### src/rtl/mux_rr_arb_pkg.sv
// Shared definitions for the mux_rr_arb select stage: arbitration mode codes,
// output-buffer state encoding and the clog2 helper used for the SEL_W check.
package mux_rr_arb_pkg;

  localparam logic MODE_FIXED = 1'b0;
  localparam logic MODE_RR    = 1'b1;

  typedef enum logic {
    BUF_EMPTY = 1'b0,
    BUF_FULL  = 1'b1
  } buf_state_e;

  function automatic int clog2_f(input int value);
    int result;
    int rem;
    result = 0;
    rem    = value - 1;
    while (rem > 0) begin
      result = result + 1;
      rem    = rem >> 1;
    end
    return result;
  endfunction

endpackage

### src/rtl/mux_rr_arb_rr_arbiter.sv
// Combinational arbiter: lowest-index-first in fixed mode, or first requester
// at/after rr_ptr (wrapping) in round-robin mode. Produces one-hot grant + index.
module rr_arbiter
  import mux_rr_arb_pkg::*;
#(
  parameter int N_IN  = 4,
  parameter int SEL_W = 2
) (
  input  logic             mode,
  input  logic [SEL_W-1:0] rr_ptr,
  input  logic [N_IN-1:0]  req,
  output logic [N_IN-1:0]  grant,
  output logic [SEL_W-1:0] grant_idx,
  output logic             grant_any
);

  int               idx;
  logic [SEL_W-1:0] idx_s;

  always_comb begin
    grant     = '0;
    grant_idx = '0;
    grant_any = 1'b0;
    idx       = 0;
    idx_s     = '0;
    for (int k = 0; k < N_IN; k++) begin
      idx = (mode == MODE_RR) ? (int'(rr_ptr) + k) : k;
      if (idx >= N_IN) begin
        idx = idx - N_IN;
      end
      idx_s = SEL_W'(idx);
      if (!grant_any && req[idx_s]) begin
        grant_any    = 1'b1;
        grant[idx_s] = 1'b1;
        grant_idx    = idx_s;
      end
    end
  end

endmodule

### src/rtl/mux_rr_arb.sv
// N-input valid/ready select stage with a one-entry registered output buffer.
// Optional packet locking (in_last port) is enabled by defining MUX_LOCK_EN.
module mux_rr_arb
  import mux_rr_arb_pkg::*;
#(
  parameter int WIDTH = 32,
  parameter int N_IN  = 4,
  parameter int SEL_W = 2
) (
  input  logic                  clk,
  input  logic                  reset,
  input  logic                  mode,
  input  logic [N_IN*WIDTH-1:0] in_data,
  input  logic [N_IN-1:0]       in_valid,
`ifdef MUX_LOCK_EN
  input  logic [N_IN-1:0]       in_last,
`endif
  output logic [N_IN-1:0]       in_ready,
  output logic [WIDTH-1:0]      out_data,
  output logic [SEL_W-1:0]      out_sel,
  output logic                  out_valid,
  input  logic                  out_ready
);

  generate
    if (SEL_W != clog2_f(N_IN) || N_IN < 2 || N_IN > 16) begin : g_param_check
      $error("mux_rr_arb: N_IN must be 2..16 and SEL_W must equal clog2(N_IN)");
    end
  endgenerate

  buf_state_e       state_q;
  logic [WIDTH-1:0] out_data_q;
  logic [SEL_W-1:0] out_sel_q;
  logic [SEL_W-1:0] rr_ptr_q;
  logic [SEL_W-1:0] rr_ptr_d;

  logic [WIDTH-1:0] ch_data [N_IN];
  logic [N_IN-1:0]  req;
  logic [N_IN-1:0]  grant;
  logic [SEL_W-1:0] grant_idx;
  logic             grant_any;
  logic             load_en;
  logic             load;
  logic             last_beat;
  logic             advance;

  for (genvar gi = 0; gi < N_IN; gi++) begin : g_ch_data
    assign ch_data[gi] = in_data[gi*WIDTH +: WIDTH];
  end

`ifdef MUX_LOCK_EN
  logic             lock_q;
  logic [N_IN-1:0]  lock_mask;

  // While locked only the channel that owns the packet (held in out_sel_q) may request.
  always_comb begin
    lock_mask            = '0;
    lock_mask[out_sel_q] = 1'b1;
  end

  assign req       = lock_q ? (in_valid & lock_mask) : in_valid;
  assign last_beat = in_last[grant_idx];
`else
  assign req       = in_valid;
  assign last_beat = 1'b1;
`endif

  rr_arbiter #(
    .N_IN  (N_IN),
    .SEL_W (SEL_W)
  ) u_arbiter (
    .mode      (mode),
    .rr_ptr    (rr_ptr_q),
    .req       (req),
    .grant     (grant),
    .grant_idx (grant_idx),
    .grant_any (grant_any)
  );

  assign load_en  = (state_q == BUF_EMPTY) | out_ready;
  assign load     = load_en & grant_any & ~reset;
  assign in_ready = (load_en & ~reset) ? grant : '0;
  assign advance  = load & (mode == MODE_RR) & last_beat;
  assign rr_ptr_d = (grant_idx == SEL_W'(N_IN - 1)) ? '0 : grant_idx + SEL_W'(1);

  always_ff @(posedge clk) begin
    if (reset) begin
      state_q    <= BUF_EMPTY;
      out_data_q <= '0;
      out_sel_q  <= '0;
      rr_ptr_q   <= '0;
`ifdef MUX_LOCK_EN
      lock_q     <= 1'b0;
`endif
    end else begin
      case (state_q)
        BUF_EMPTY: if (load) state_q <= BUF_FULL;
        BUF_FULL:  if (!load && out_ready) state_q <= BUF_EMPTY;
        default:   state_q <= BUF_EMPTY;
      endcase
      if (load) begin
        out_data_q <= ch_data[grant_idx];
        out_sel_q  <= grant_idx;
      end
      if (advance) begin
        rr_ptr_q <= rr_ptr_d;
      end
`ifdef MUX_LOCK_EN
      if (load) begin
        lock_q <= ~last_beat;
      end
`endif
    end
  end

  assign out_valid = (state_q == BUF_FULL);
  assign out_data  = out_data_q;
  assign out_sel   = out_sel_q;

endmodule
### config.mk
export PLATFORM = asap7
export DESIGN_NAME = mux_rr_arb
export DESIGN_NICKNAME = d
export VERILOG_FILES = /design/src/rtl/mux_rr_arb_pkg.sv /design/src/rtl/mux_rr_arb_rr_arbiter.sv /design/src/rtl/mux_rr_arb.sv
export SDC_FILE = /design/constraint.sdc
export NUM_CORES = 1
export LEC_CHECK = 0
export BUFFER_PORTS_ARGS = -buffer_cell BUFx2_ASAP7_75t_R
export CAP_MARGIN = 20
export CORE_MARGIN = 1.5
export CORE_UTILIZATION = 44
export CORNER = WC
export CTS_BUF_LIST = BUFx8_ASAP7_75t_R
export CTS_CLUSTER_DIAMETER = 8
export DETAILED_ROUTE_END_ITERATION = 8
export PLACE_DENSITY = 0.8
export SYNTH_ARGS = -nofsm -noshare
export SYNTH_HDL_FRONTEND = slang
export SYNTH_SLANG_ARGS = --single-unit
### constraint.sdc
# times in ps, capacitances in fF
create_clock -name clk -period 552 [get_ports clk]
set_clock_uncertainty 20 [all_clocks]
set_input_delay 27.6 -clock clk [delete_from_list [all_inputs] [get_ports clk]]
set_output_delay 27.6 -clock clk [all_outputs]
set_load 1 [all_outputs]
* Yosys cells after proc, flatten, opt, wreduce, memory -nomap -nowiden
Cells that the tools add are included.
Cells by class: $add $sub $neg 8, multipliers 0, div/mod/pow operators 0, $lt $le $gt $ge 13, equal/unequal tests 1, shift operators 0, multiplexer cells 44, bitwise gates (word level) 11, reduce and logical (&&, ||, !) cells 12
Operators with widths (count):
- 32-bit by 4-bit >= comparator with 1-bit output, second input constant | 4
- 32-bit binary-select mux with 2-bit select | 1
- 32-bit two-way mux | 2
- 2-bit two-way mux | 10
- 4-bit two-way mux | 5
- 1-bit two-way mux | 14
- 2-bit by 3-bit less-than comparator with 1-bit output, second input constant | 4
- 4-bit OR | 3
- 3-bit two-way mux | 3
- 1-bit binary-select mux with 2-bit select | 4
- 1-bit demux with 2-bit select | 4
- 2-bit by 1-bit >= comparator with 1-bit output, second input constant | 4
- 1-bit logical AND | 8
- 2-bit by 1-bit subtractor with 2-bit output, second input constant | 4
- 2-bit by 2-bit adder with 3-bit output, second input constant | 2
- 1-bit bitwise AND | 4
- 1-bit logical NOT | 4
- 2-bit by 1-bit adder with 3-bit output, second input constant | 1
- 3-bit >= comparator, second input constant | 1
- 2-bit inverter with 3-bit output | 1
- 2-bit by 1-bit adder with 2-bit output, second input constant | 1
- 2-bit equality test, second input constant | 1
- 1-bit inverter | 2
- 1-bit case mux with 2 select lines | 1
- 1-bit OR | 1
Word-level totals: register bits 37, bits in latches 0, bits in writable memories 0, ROM bits 0, input bits 136, logic and storage cells 93, memories 0

* Longest topological paths before layout
Gate-level depths: netlist of run 1.
depth in word-level cells 21, gate-level depth with buffers 11, gate-level depth less buffers 8

* Modules after synthesis
From an unflattened synthesis of run 1, not the netlist that was laid out.
Second synthesis, totals: cells, all modules 376, area total of the unflattened synthesis 56.337 sq um
Modules (own cells, without submodules):
- mux_rr_arb | times used 1, cells an instance 323, area an instance 50.184 sq um
- rr_arbiter | times used 1, cells an instance 53, area an instance 6.153 sq um

* Worst setup path after synthesis of run 1
Ideal clock, no wire load.
path kind flip-flop to flip-flop, from reg rr_ptr_q[1], to reg out_data_q[21], in the netlist out_data[21], data arrival time 537.3 ps, slack -15.4 ps, stages on the path, launching flop included 11, buffers on the path 2, period minus slack after synthesis 567.4 ps, path through DFFHQNx1 AND2x2 AO32x1 AO221x1 OA31x2 AO32x1 BUFx6f BUFx6f AND2x4 OA21x2 AO221x1
Between the ends: longest elaborated chain between the ends 19, elaborated cells on any way between the ends 47, those cells by class add/sub: 7; order compare: 4; mux: 27; bitwise: 3; reduce/logical: 6
Ends and longest elaborated chain:
- start: declaration | line mux_rr_arb.sv:34 | logic [SEL_W-1:0] rr_ptr_q;
- start signal: assignment | line mux_rr_arb.sv:106 | rr_ptr_q <= rr_ptr_d;
- parallel branches: the longest is 19 deep, another holds 32-bit by 4-bit >= comparator with 1-bit output
- end signal: assignment | line mux_rr_arb.sv:102 | out_data_q <= ch_data[grant_idx];
- end: declaration | line mux_rr_arb.sv:32 | logic [WIDTH-1:0] out_data_q;
Several ways; the timed one is not identified. The select of a mux whose other input is x is not followed. A chain may end at the register's enable or synchronous reset.

* Worst setup path after layout of run 1
from reg rr_ptr_q[0], to out in_ready[1]
Between the ends: longest elaborated chain between the ends 16, elaborated cells on any way between the ends 64, those cells by class add/sub: 7; order compare: 12; mux: 32; bitwise: 3; reduce/logical: 10
Ends and longest elaborated chain:
- parallel branches: the longest is 14 deep, another holds 32-bit by 4-bit >= comparator with 1-bit output
- 4-bit two-way mux * | line mux_rr_arb_rr_arbiter.sv:32 | if (!grant_any && req[idx_s]) begin
- 4-bit two-way mux * | line mux_rr_arb.sv:82 | assign in_ready = (load_en & ~reset) ? grant : '0;
- end: declaration | line mux_rr_arb.sv:18 | output logic [N_IN-1:0] in_ready,
Every way passes the cells marked *. The select of a mux whose other input is x is not followed.

==> qor.csv, run 1 <==
metric;value;unit
netlist_area;43.0;um2
worstSetupPathType;reg -> out;
violations;setup timing;
slew_headroom;47.5;%
path_delay_family;buffers and inverters;
ir_drop;1.82;mV
start_kind;flop;
ant_nets;0;
hold_violations;0;
synth_top_cells_by_count;70 x INVx1, 69 x AND2x2, 61 x AO21x1, 37 x DFFHQNx1, 30 x AO221x1;
pin_count;175;
drt_iter0_drc;141;
diodes;0;
timing.hold.ws;0.405;ps
power_leakage;845;nW
ys_seq_area_share;25.1;%
syn_to_final_growth;50.5;%
setup_ws;-52.9;ps
core_area;95.5;um2
reg2reg_from;rr_ptr_q[0];
crit_slowest_cell;DFFHQNx1;
grt_use_total;10.0;%
grt.overflow.total;0;
hold_start;in_data[81];
firstDrtPassIters;4;
endpoint_kind;primary output;
final-setup-viol-count;38;
clk_pin_slew;22;ps
fmax;1650;MHz
synth_cell_types;27;
drive_gt1_share;55.6;%
dpl_cell_area;58.2;um2
io_buffers;174;
synth-seq-cells;37;
post-route-util;67.7;%
min_to;out_data[17];
r2r-end;out_data[26];
required;504;ps
wl;1420;um
hpwl;1070;um
die_w;12.9;um
synth_cells;400;
m2_length;454;um
syn_avg_cell_area;0.107;um2
cts-root-buf;BUFx8;
ys_async_sr_fraction;0;%
finish.instance_area;64.6;um2
die_y;12.9;um
whs_path_depth;4;
rows;36;
critPathMaxStageDelay;87;ps
route.m3.wl;646;um
place.gp.congestion;0.531;
crit_arrival;557;ps
ys.flop_type;DFFHQNx1;
vias;4521;
min_period_over_period;110;%
cts_tree;done;
min_path_type;in -> reg;
r2r_cells;11;
synth_top_area_share;25.1;%
cp.depth;11;
grt_pass1_wl;2160;um
crit_buf_inv;5;
route.detailed.drc;0;
htree_num_levels;2;
crit_chain;BUFx3 > XOR2x1 > NAND2x1 > OA211x2 > BUFx3 > OAI21x1 > BUFx3 > AOI22x1 > BUFx10 > OA211x2 > BUFx3;
rsz0062_at_grt;true;
crit_fanout;5;
min_period;605;ps
synth_area_leaders;DFFHQNx1 25%, AND2x2 14%, AO21x1 12%;
dieArea;166;um2
fin_cells;682;
cp_common_cell;BUFx3;
tightest_slew;168;ps
ys.warnings.count;1;
final_max_slew_viol_count;0;
grt_max_degree;35;
wl_per_cell;2.09;um
rrSetupSlack;-52;ps
maxCapViolations;0;
clock-sinks;37;
placed_cells;650;
fillers;514;
power.density;4710;mW/mm2
clockBufferDepth;2;
fin_nets;746;
numCtsBuffers;5;
start_util;45.0;%
status;complete, but fails checks;
m4_length;170;um
synth.most_common_cell;INVx1;
via_per_inst;6.63;
synth_top_area_cell;DFFHQNx1;
clkLatencyLatePin;67;ps
synth_nets;536;
grt_pass1_vias;4547;
layer usage:
metal / share of wire, % / up-vias / GRT usage (%)
M7: 0 / - / 0
M6: 0 / 0 / 0
M5: 11 / 0 / 5.86
M4: 12 / 118 / 3.78
M3: 45 / 355 / 20.0
M2: 32 / 2272 / 19.4
M1: - / 1776 / -
timing repair:
item                                    4_1_cts  5_1_grt
gates resized for setup                      52       15
gates cloned                                  5        2
hold buffers                                  4        0
hold endpoints to repair                      4        0
setup buffers                                10        6
pin swaps                                     9        7
endpoints found under the setup margin       37       38
sequential cells by signal, indices dropped and copies added, names as in the netlist:
| name | count |
|---|---|
| rr_ptr_q | 2 |
| out_valid | 1 |
| out_sel | 2 |
| out_data | 32 |
logic make-up after synthesis:
family	synth area share [%]
DFF	25.1
and+or+nand+nor	27.8
AOI/OAI and AO/OA	33.2
xor gates and xnor gates	0.781
buffers and inverters	13.1
cells in the final DEF (no fill, tap or decap):
cell      instances
AND2x4           21
OR4x1             3
BUFx10            1
NAND2x1           9
AO32x1            6
AND2x2           51
BUFx2           194
BUFx12f          10
NOR2x1            4
OR3x1            27
OA211x2           7
OA21x2           10
XOR2x1            1
AO21x1           61
AND4x1            2
BUFx3            19
NAND2x2           1
AOI221x1          1
XNOR2x2           1
DFFHQNx1         37
BUFx6f            8
AND3x1            5
AOI22x1           1
OA31x2            1
AOI21x1           3
INVx1            71
OR2x2             7
AO32x2            1
NOR3x1            2
AO221x1          30
AOI211x1          1
BUFx5             1
OAI21x1           7
BUFx8             6
area by class of cell:
class	count	area (um2)	share of cell area (%)
clock buffer	6	1.05	1.62
clock inverter	1	0.0437	0.0677
inverter	70	3.06	4.74
multi-input combinational	263	27.7	42.8
sequential	37	10.8	16.7
tap	72	2.10	3.25
timing repair buffer	233	19.9	30.8
power by group:
| part | internal (mW) | switching [mW] | total [mW] | leakage [nW] |
|---|---|---|---|---|
| clock network | 0.0291 | 0.0208 | 0.0499 | 20.2 |
| logic | 0.0973 | 0.0655 | 0.164 | 719 |
| registers | 0.0841 | 0.00663 | 0.0908 | 105 |
worst max-delay path by stage:
| stage | from | end | slack (ps) |
|---|---|---|---|
| finish | rr_ptr_q[0] | in_ready[1] | -53 |
| global route | rr_ptr_q[0] | in_ready[1] | -69 |
| CTS | rr_ptr_q[0] | in_ready[3] | -52 |
| detailed placement | rr_ptr_q[0] | out_data[31] | -33 |
| global placement | rr_ptr_q[0] | out_data[23] | -22 |
| floorplan | rr_ptr_q[1] | out_data[21] | -8 |
worst register-to-register path, stage delays in order (launching register included):
cell	delay [ps]
DFFHQNx1	88
BUFx3	45
AND2x2	33
AO32x1	54
AO221x1	59
OA31x2	42
AO32x2	71
BUFx6f	41
BUFx12f	31
AND2x2	34
AO21x1	33
AO221x1	48
through the flow:
step,TNS (ps),power (mW),worst slack [ps]
after floorplan,-180,0.187,-7.69
after global placement,-384,0.224,-22.3
after detailed placement,-655,0.226,-33.1
after CTS,-1540,0.299,-51.6
after global routing,-2211,0.314,-69.1
final,-1734,0.304,-52.9
(Power assumes the default switching activity.)
==> run 2: changes to the inputs <==
--- a/config.mk
+++ b/config.mk
@@ -10,7 +10,7 @@
 export CORE_MARGIN = 1.5
 export CORE_UTILIZATION = 44
 export CORNER = WC
-export CTS_BUF_LIST = BUFx8_ASAP7_75t_R
+export CTS_BUF_LIST = BUFx4_ASAP7_75t_R BUFx8_ASAP7_75t_R
 export CTS_CLUSTER_DIAMETER = 8
 export DETAILED_ROUTE_END_ITERATION = 8
 export PLACE_DENSITY = 0.8
==> constraint.sdc (replaced) <==
# times in ps, capacitances in fF
create_clock -name clk -period 552 [get_ports clk]
set_clock_uncertainty 20 [all_clocks]
set_input_delay 27.6 -clock clk [delete_from_list [all_inputs] [get_ports clk]]
set_output_delay 27.6 -clock clk [all_outputs]
set_load 0.5 [all_outputs]
==> run 2 against run 1 <==
  * The flow still finishes with violations (setup timing)
  * Sequential cell count unchanged
  * Clock power decreased by 19%
  * Critical path depth decreased by 1
  * Sequential power about the same
  * Clock-buffer cell count increased by 1
  * Critical path type unchanged
  * Largest cell class unchanged
==> qor.csv, run 2 (same netlist as run 1, synthesis figures left out) <==
metric;value;unit;change
status;complete, but fails checks;;unchanged
violations;setup timing;;unchanged
setup_ws;-58.9;ps;was -52.9 ps
dieArea;166;um2;unchanged
clock-sinks;37;;unchanged
min_period_over_period;111;%;was 110%
numCtsBuffers;5;;unchanged
grt_use_total;10.3;%;was 10.0%
grt.overflow.total;0;;unchanged
p_comb_share;56.6;%;was 53.7%
cts_tree;done;;unchanged
worstSetupPathType;reg -> out;;unchanged
clkLatencyLatePin;79;ps;was 67 ps
setup_tns;-1632;ps;was -1734 ps
route.detailed.drc;0;;unchanged
power_switching;0.0936;mW;was 0.0930 mW
drt_iter0_drc;80;;was 141
crit_fanout;5;;unchanged
power.density;4330;mW/mm2;was 4710 mW/mm2
maxCapViolations;0;;unchanged
clockBufferDepth;2;;unchanged
grt_pass1_wl;2230;um;was 2160 um
tightest_slew;175;ps;was 168 ps
final_cell_mix;262 x BUFx2, 69 x INVx1, 61 x AO21x1;;was 194 x BUFx2, 71 x INVx1, 61 x AO21x1
clkPwrFrac;13.3;%;was 16.4%
required;504;ps;about the same
syn_to_final_growth;62.0;%;was 50.5%
wl;1580;um;was 1420 um
final_max_slew_viol_count;0;;unchanged
hold_violations;0;;unchanged
die_w;12.9;um;unchanged
endpoint_kind;primary output;;unchanged
final_common_cell;BUFx2;;unchanged
vias;5001;;was 4,521
hpwl;1080;um;was 1070 um
crit_arrival;563;ps;was 557 ps
pin_count;175;;unchanged
cts-root-buf;BUFx4;;was BUFx8
io_buffers;174;;unchanged
fmax;1640;MHz;was 1650 MHz
firstDrtPassIters;4;;unchanged
grt_max_degree;36;;was 35
wl_per_cell;2.13;um;was 2.09 um
start_kind;flop;;unchanged
slew_headroom;45.4;%;was 47.5%
seqPwrFrac;30.1;%;was 29.9%
start_util;45.0;%;unchanged
power_leakage;912;nW;was 845 nW
rows;36;;unchanged
intPower;0.207;mW;was 0.210 mW
swShare;31.1;%;was 30.5%
min_path_type;in -> reg;;unchanged
place.gp.congestion;0.524;;was 0.531
core_area;95.5;um2;unchanged
via_per_inst;6.72;;was 6.63
min_period;611;ps;was 605 ps
final-setup-viol-count;38;;unchanged
ant_nets;0;;unchanged
rsz0062_at_grt;true;;unchanged
largest_register_ffs;32;;unchanged
pre_cts_ws;-30.8;ps;was -33.1 ps
drive_gt1_share;60.1;%;was 55.6%
htree_num_levels;2;;unchanged
fin_nets;808;;was 746
ir_drop;1.81;mV;was 1.82 mV
grt_pass1_vias;4765;;was 4,547
die_y;12.9;um;unchanged
clk_pin_slew;34;ps;was 22 ps
diodes;0;;unchanged
-- run 2: cell count changes in the layout (fill, tap and decap cells not counted), moves of 2 or more --
cell,before,now
AND2x2,51,42
AND2x4,21,30
INVx1,71,69
BUFx3,19,12
BUFx4,0,6
BUFx2,194,262
BUFx8,6,1
-- run 2: stage by stage --
stage,cells,hold WS [ps],total power [mW],cell area (um2),util (%)
after global routing,744,-0.0130,0.310,69.6,72.8
after CTS,733,0.175,0.277,65.6,68.7
after global placement,647,46.9,0.221,58.0,60.7
final,744,0.644,0.301,69.6,72.8
after detailed placement,647,48.1,0.223,58.0,60.7
after floorplan,400,19.1,0.184,43.1,-
-- run 2: metal layers --
layer  vias to the layer above  track usage [%]  wire length, um
M5                           0             6.16              156
M6                           0                0                0
M3                         480             22.2              775
M2                        2492             18.4              460
M4                         130             3.39              193
M1                        1899                -                -
M7                           -                0                0
-- run 2: timing repair --
item                                    in CTS  in global routing
gates resized for setup                     27                 51
endpoints found under the setup margin      36                 39
pin swaps                                    8                 16
gates cloned                                 1                  5
setup buffers                               12                  5
hold buffers                                66                  1
endpoints found under the hold margin       35                  1
-- run 2: final timing paths --
check	slack, ps	endpoint	startpoint	cells after the start
setup reg to reg	-53	out_data[31]	rr_ptr_q[0]	12
setup / recovery	-59	in_ready[2]	rr_ptr_q[0]	10
hold / removal	0.6	out_data[5]	in_data[101]	3
hold reg to reg	79	out_sel[1]	out_sel[1]	2
-- run 2: power groups by stage --
stage / registers [mW] / logic, mW / clock network (mW)
final: 0.0906 / 0.170 / 0.0402
after global routing: 0.0914 / 0.177 / 0.0415
after CTS: 0.0904 / 0.147 / 0.0396
after detailed placement: 0.0928 / 0.130 / 0
after global placement: 0.0926 / 0.128 / 0
after floorplan: 0.0920 / 0.0921 / 0
-- run 2: cell type report --
type | instances | area, um2
Inverter | 70 | 3.09
Tap cell | 72 | 2.10
Multi-Input combinational cell | 263 | 28.3
Timing Repair Buffer | 295 | 24.5
Clock buffer | 7 | 0.787
Sequential cell | 37 | 10.8
Fill cell | 446 | 26.0
-- run 2: critical path: stages (launching register included) --
cell	delay, ps
DFFHQNx1	93
BUFx3	43
BUFx6f	27
OR3x1	39
OA211x2	66
OA211x2	67
AND2x4	41
NOR3x1	24
BUFx3	33
AND2x4	28
BUFx6f	21
==> run 3: changes to the inputs <==
--- a/config.mk
+++ b/config.mk
@@ -7,13 +7,15 @@
 export LEC_CHECK = 0
 export BUFFER_PORTS_ARGS = -buffer_cell BUFx2_ASAP7_75t_R
 export CAP_MARGIN = 20
+export CELL_PAD_IN_SITES_DETAIL_PLACEMENT = 1
+export CELL_PAD_IN_SITES_GLOBAL_PLACEMENT = 1
 export CORE_MARGIN = 1.5
-export CORE_UTILIZATION = 44
+export CORE_UTILIZATION = 31
 export CORNER = WC
 export CTS_BUF_LIST = BUFx4_ASAP7_75t_R BUFx8_ASAP7_75t_R
 export CTS_CLUSTER_DIAMETER = 8
 export DETAILED_ROUTE_END_ITERATION = 8
-export PLACE_DENSITY = 0.8
+export PLACE_DENSITY_LB_ADDON = 0.1
 export SYNTH_ARGS = -nofsm -noshare
 export SYNTH_HDL_FRONTEND = slang
 export SYNTH_SLANG_ARGS = --single-unit
==> run 3 against run 2 <==
  * The run still ends with setup timing unresolved
  * Utilization shrank 20 points
  * Register-to-register slack gained 5 ps
  * Maximum frequency is essentially flat
  * Combinational power grew 3%
  * Worst setup slack gained 0.16 ps
  * Hold slack gained 6.2 ps
  * Via count shrank 3.3%
  * Die area grew 32%
  * Critical path depth is the same
  * Global-route usage shrank 1.1 points
  * Clock-buffer cell count is the same
  * Largest power group unchanged
==> qor.csv, run 3 (same netlist as run 1, synthesis figures left out) <==
metric;value;unit;change
maxCapViolations;0;;unchanged
crit_arrival;563;ps;about the same
vias;4834;;was 5,001
final_cell_mix;264 x BUFx2, 69 x INVx1, 61 x AO21x1;;was 262 x BUFx2, 69 x INVx1, 61 x AO21x1
via_per_inst;6.34;;was 6.72
cts_tree;done;;unchanged
drive_gt1_share;60.4;%;was 60.1%
rows;43;;was 36
grt_pass1_wl;2510;um;was 2230 um
post-route-util;52.5;%;was 72.8%
placed_cells;659;;was 647
required;504;ps;about the same
grt_pass1_vias;4990;;was 4,765
crit_fanout;5;;unchanged
die_y;14.8;um;was 12.9 um
io_buffers;174;;unchanged
slew_headroom;43.8;%;was 45.4%
power.density;4290;mW/mm2;was 4330 mW/mm2
fmax;1640;MHz;about the same
rsz0062_at_grt;true;;unchanged
firstDrtPassIters;4;;unchanged
wl_per_cell;2.25;um;was 2.13 um
hpwl;1160;um;was 1080 um
numCtsBuffers;5;;unchanged
min_period_over_period;111;%;about the same
pin_count;175;;unchanged
setup_ws;-58.7;ps;was -58.9 ps
endpoint_kind;primary output;;unchanged
core_area;136;um2;was 95.5 um2
min_period;611;ps;about the same
final-setup-viol-count;39;;was 38
start_kind;flop;;unchanged
diodes;0;;unchanged
drt_iter0_drc;85;;was 80
wl;1720;um;was 1580 um
dpl_cell_area;58.4;um2;was 58.0 um2
clkLatencyLatePin;81;ps;was 79 ps
hold_violations;0;;unchanged
grt_use_total;9.21;%;was 10.3%
fin_nets;813;;was 808
dieArea;218;um2;was 166 um2
route.detailed.drc;0;;unchanged
status;complete, but fails checks;;unchanged
min_path_type;in -> reg;;unchanged
ant_nets;0;;unchanged
syn_to_final_growth;66.4;%;was 62.0%
grt.overflow.total;0;;unchanged
clk_pin_slew;34;ps;about the same
worstSetupPathType;reg -> out;;unchanged
violations;setup timing;;unchanged
clock-sinks;37;;unchanged
tightest_slew;180;ps;was 175 ps
fin_cells;763;;was 744
largest_register_ffs;32;;unchanged
grt_max_degree;31;;was 36
finish.instance_area;71.5;um2;was 69.6 um2
ir_drop;1.23;mV;was 1.81 mV
htree_num_levels;2;;unchanged
start_util;31.6;%;was 45.0%
setup_tns;-1574;ps;was -1632 ps
final_max_slew_viol_count;0;;unchanged
power_leakage;950;nW;was 912 nW
die_w;14.8;um;was 12.9 um
cts-root-buf;BUFx4;;unchanged
clockBufferDepth;2;;unchanged
place.gp.congestion;0.557;;was 0.524
final_common_cell;BUFx2;;unchanged
run 3: cell types whose count changed in the layout (fill, tap and decap cells not counted):
cell and change:
AND2x2 -9, BUFx2 +2, BUFx12f +2, BUFx3 -2, AND2x4 +9, BUFx4 +1
BUFx6f +4, AND3x4 +1, BUFx4f -1, BUFx10 -1, AND3x2 -1
run 3: timing repair:
| action | in CTS | in global routing |
|---|---|---|
| setup endpoints to repair | 37 | 40 |
| endpoints found under the hold margin | 35 | 0 |
| hold buffers | 73 | 0 |
| resized for setup | 69 | 25 |
| gates cloned | 8 | 1 |
| setup buffers | 11 | 4 |
| pin swaps | 26 | 14 |
run 3: layer usage:
metal / up-vias / global-route usage, % / routed length (um)
M1: 1908 / - / -
M2: 2499 / 18.5 / 619
M3: 327 / 18.2 / 748
M4: 98 / 4.48 / 214
M5: 2 / 3.95 / 135
M6: 0 / 0 / 0
M7: - / 0 / 0
run 3: through the flow:
stage | power, mW | hold slack (ps) | setup slack, ps
2_1_floorplan | 0.184 | 19.1 | -7.69
3_3_place_gp | 0.223 | 48.3 | -17.9
3_5_place_dp | 0.224 | 48.4 | -27.6
4_1_cts | 0.301 | 6.96 | -65.5
5_1_grt | 0.318 | 7.46 | -73.3
6_report | 0.306 | 6.87 | -58.7
run 3: final cells by class:
type / count / area, um2
Fill cell: 1077 / 64.6
Multi-Input combinational cell: 263 / 28.9
Timing Repair Buffer: 300 / 25.4
Sequential cell: 37 / 10.8
Inverter: 70 / 3.09
Tap cell: 86 / 2.51
Clock buffer: 7 / 0.787
run 3: path summary, 6_finish.rpt:
| check | slack, ps | depth (start not counted) | end | from |
|---|---|---|---|---|
| worst min register to register | 82 | 2 | out_sel[1] | out_sel[1] |
| worst max-delay path | -59 | 10 | in_ready[1] | rr_ptr_q[0] |
| worst min-delay path | 7 | 4 | rr_ptr_q[1] | mode |
| worst max register to register | -48 | 13 | out_data[22] | rr_ptr_q[0] |
run 3: critical path: stages (launching register included):
cell and delay [ps]:
DFFHQNx1 98, BUFx3 41, XOR2x1 41, NAND2x1 33
OA211x2 58, OA31x2 47, BUFx3 27, AOI22x1 21
BUFx6f 31, OA211x2 54, BUFx3 29
run 3: report_power, final:
group / internal [mW] / leakage [nW] / total, mW / switching (mW)
sequential: 0.0837 / 105 / 0.0904 / 0.00662
combinational: 0.107 / 832 / 0.175 / 0.0676
clock: 0.0201 / 13.2 / 0.0406 / 0.0205
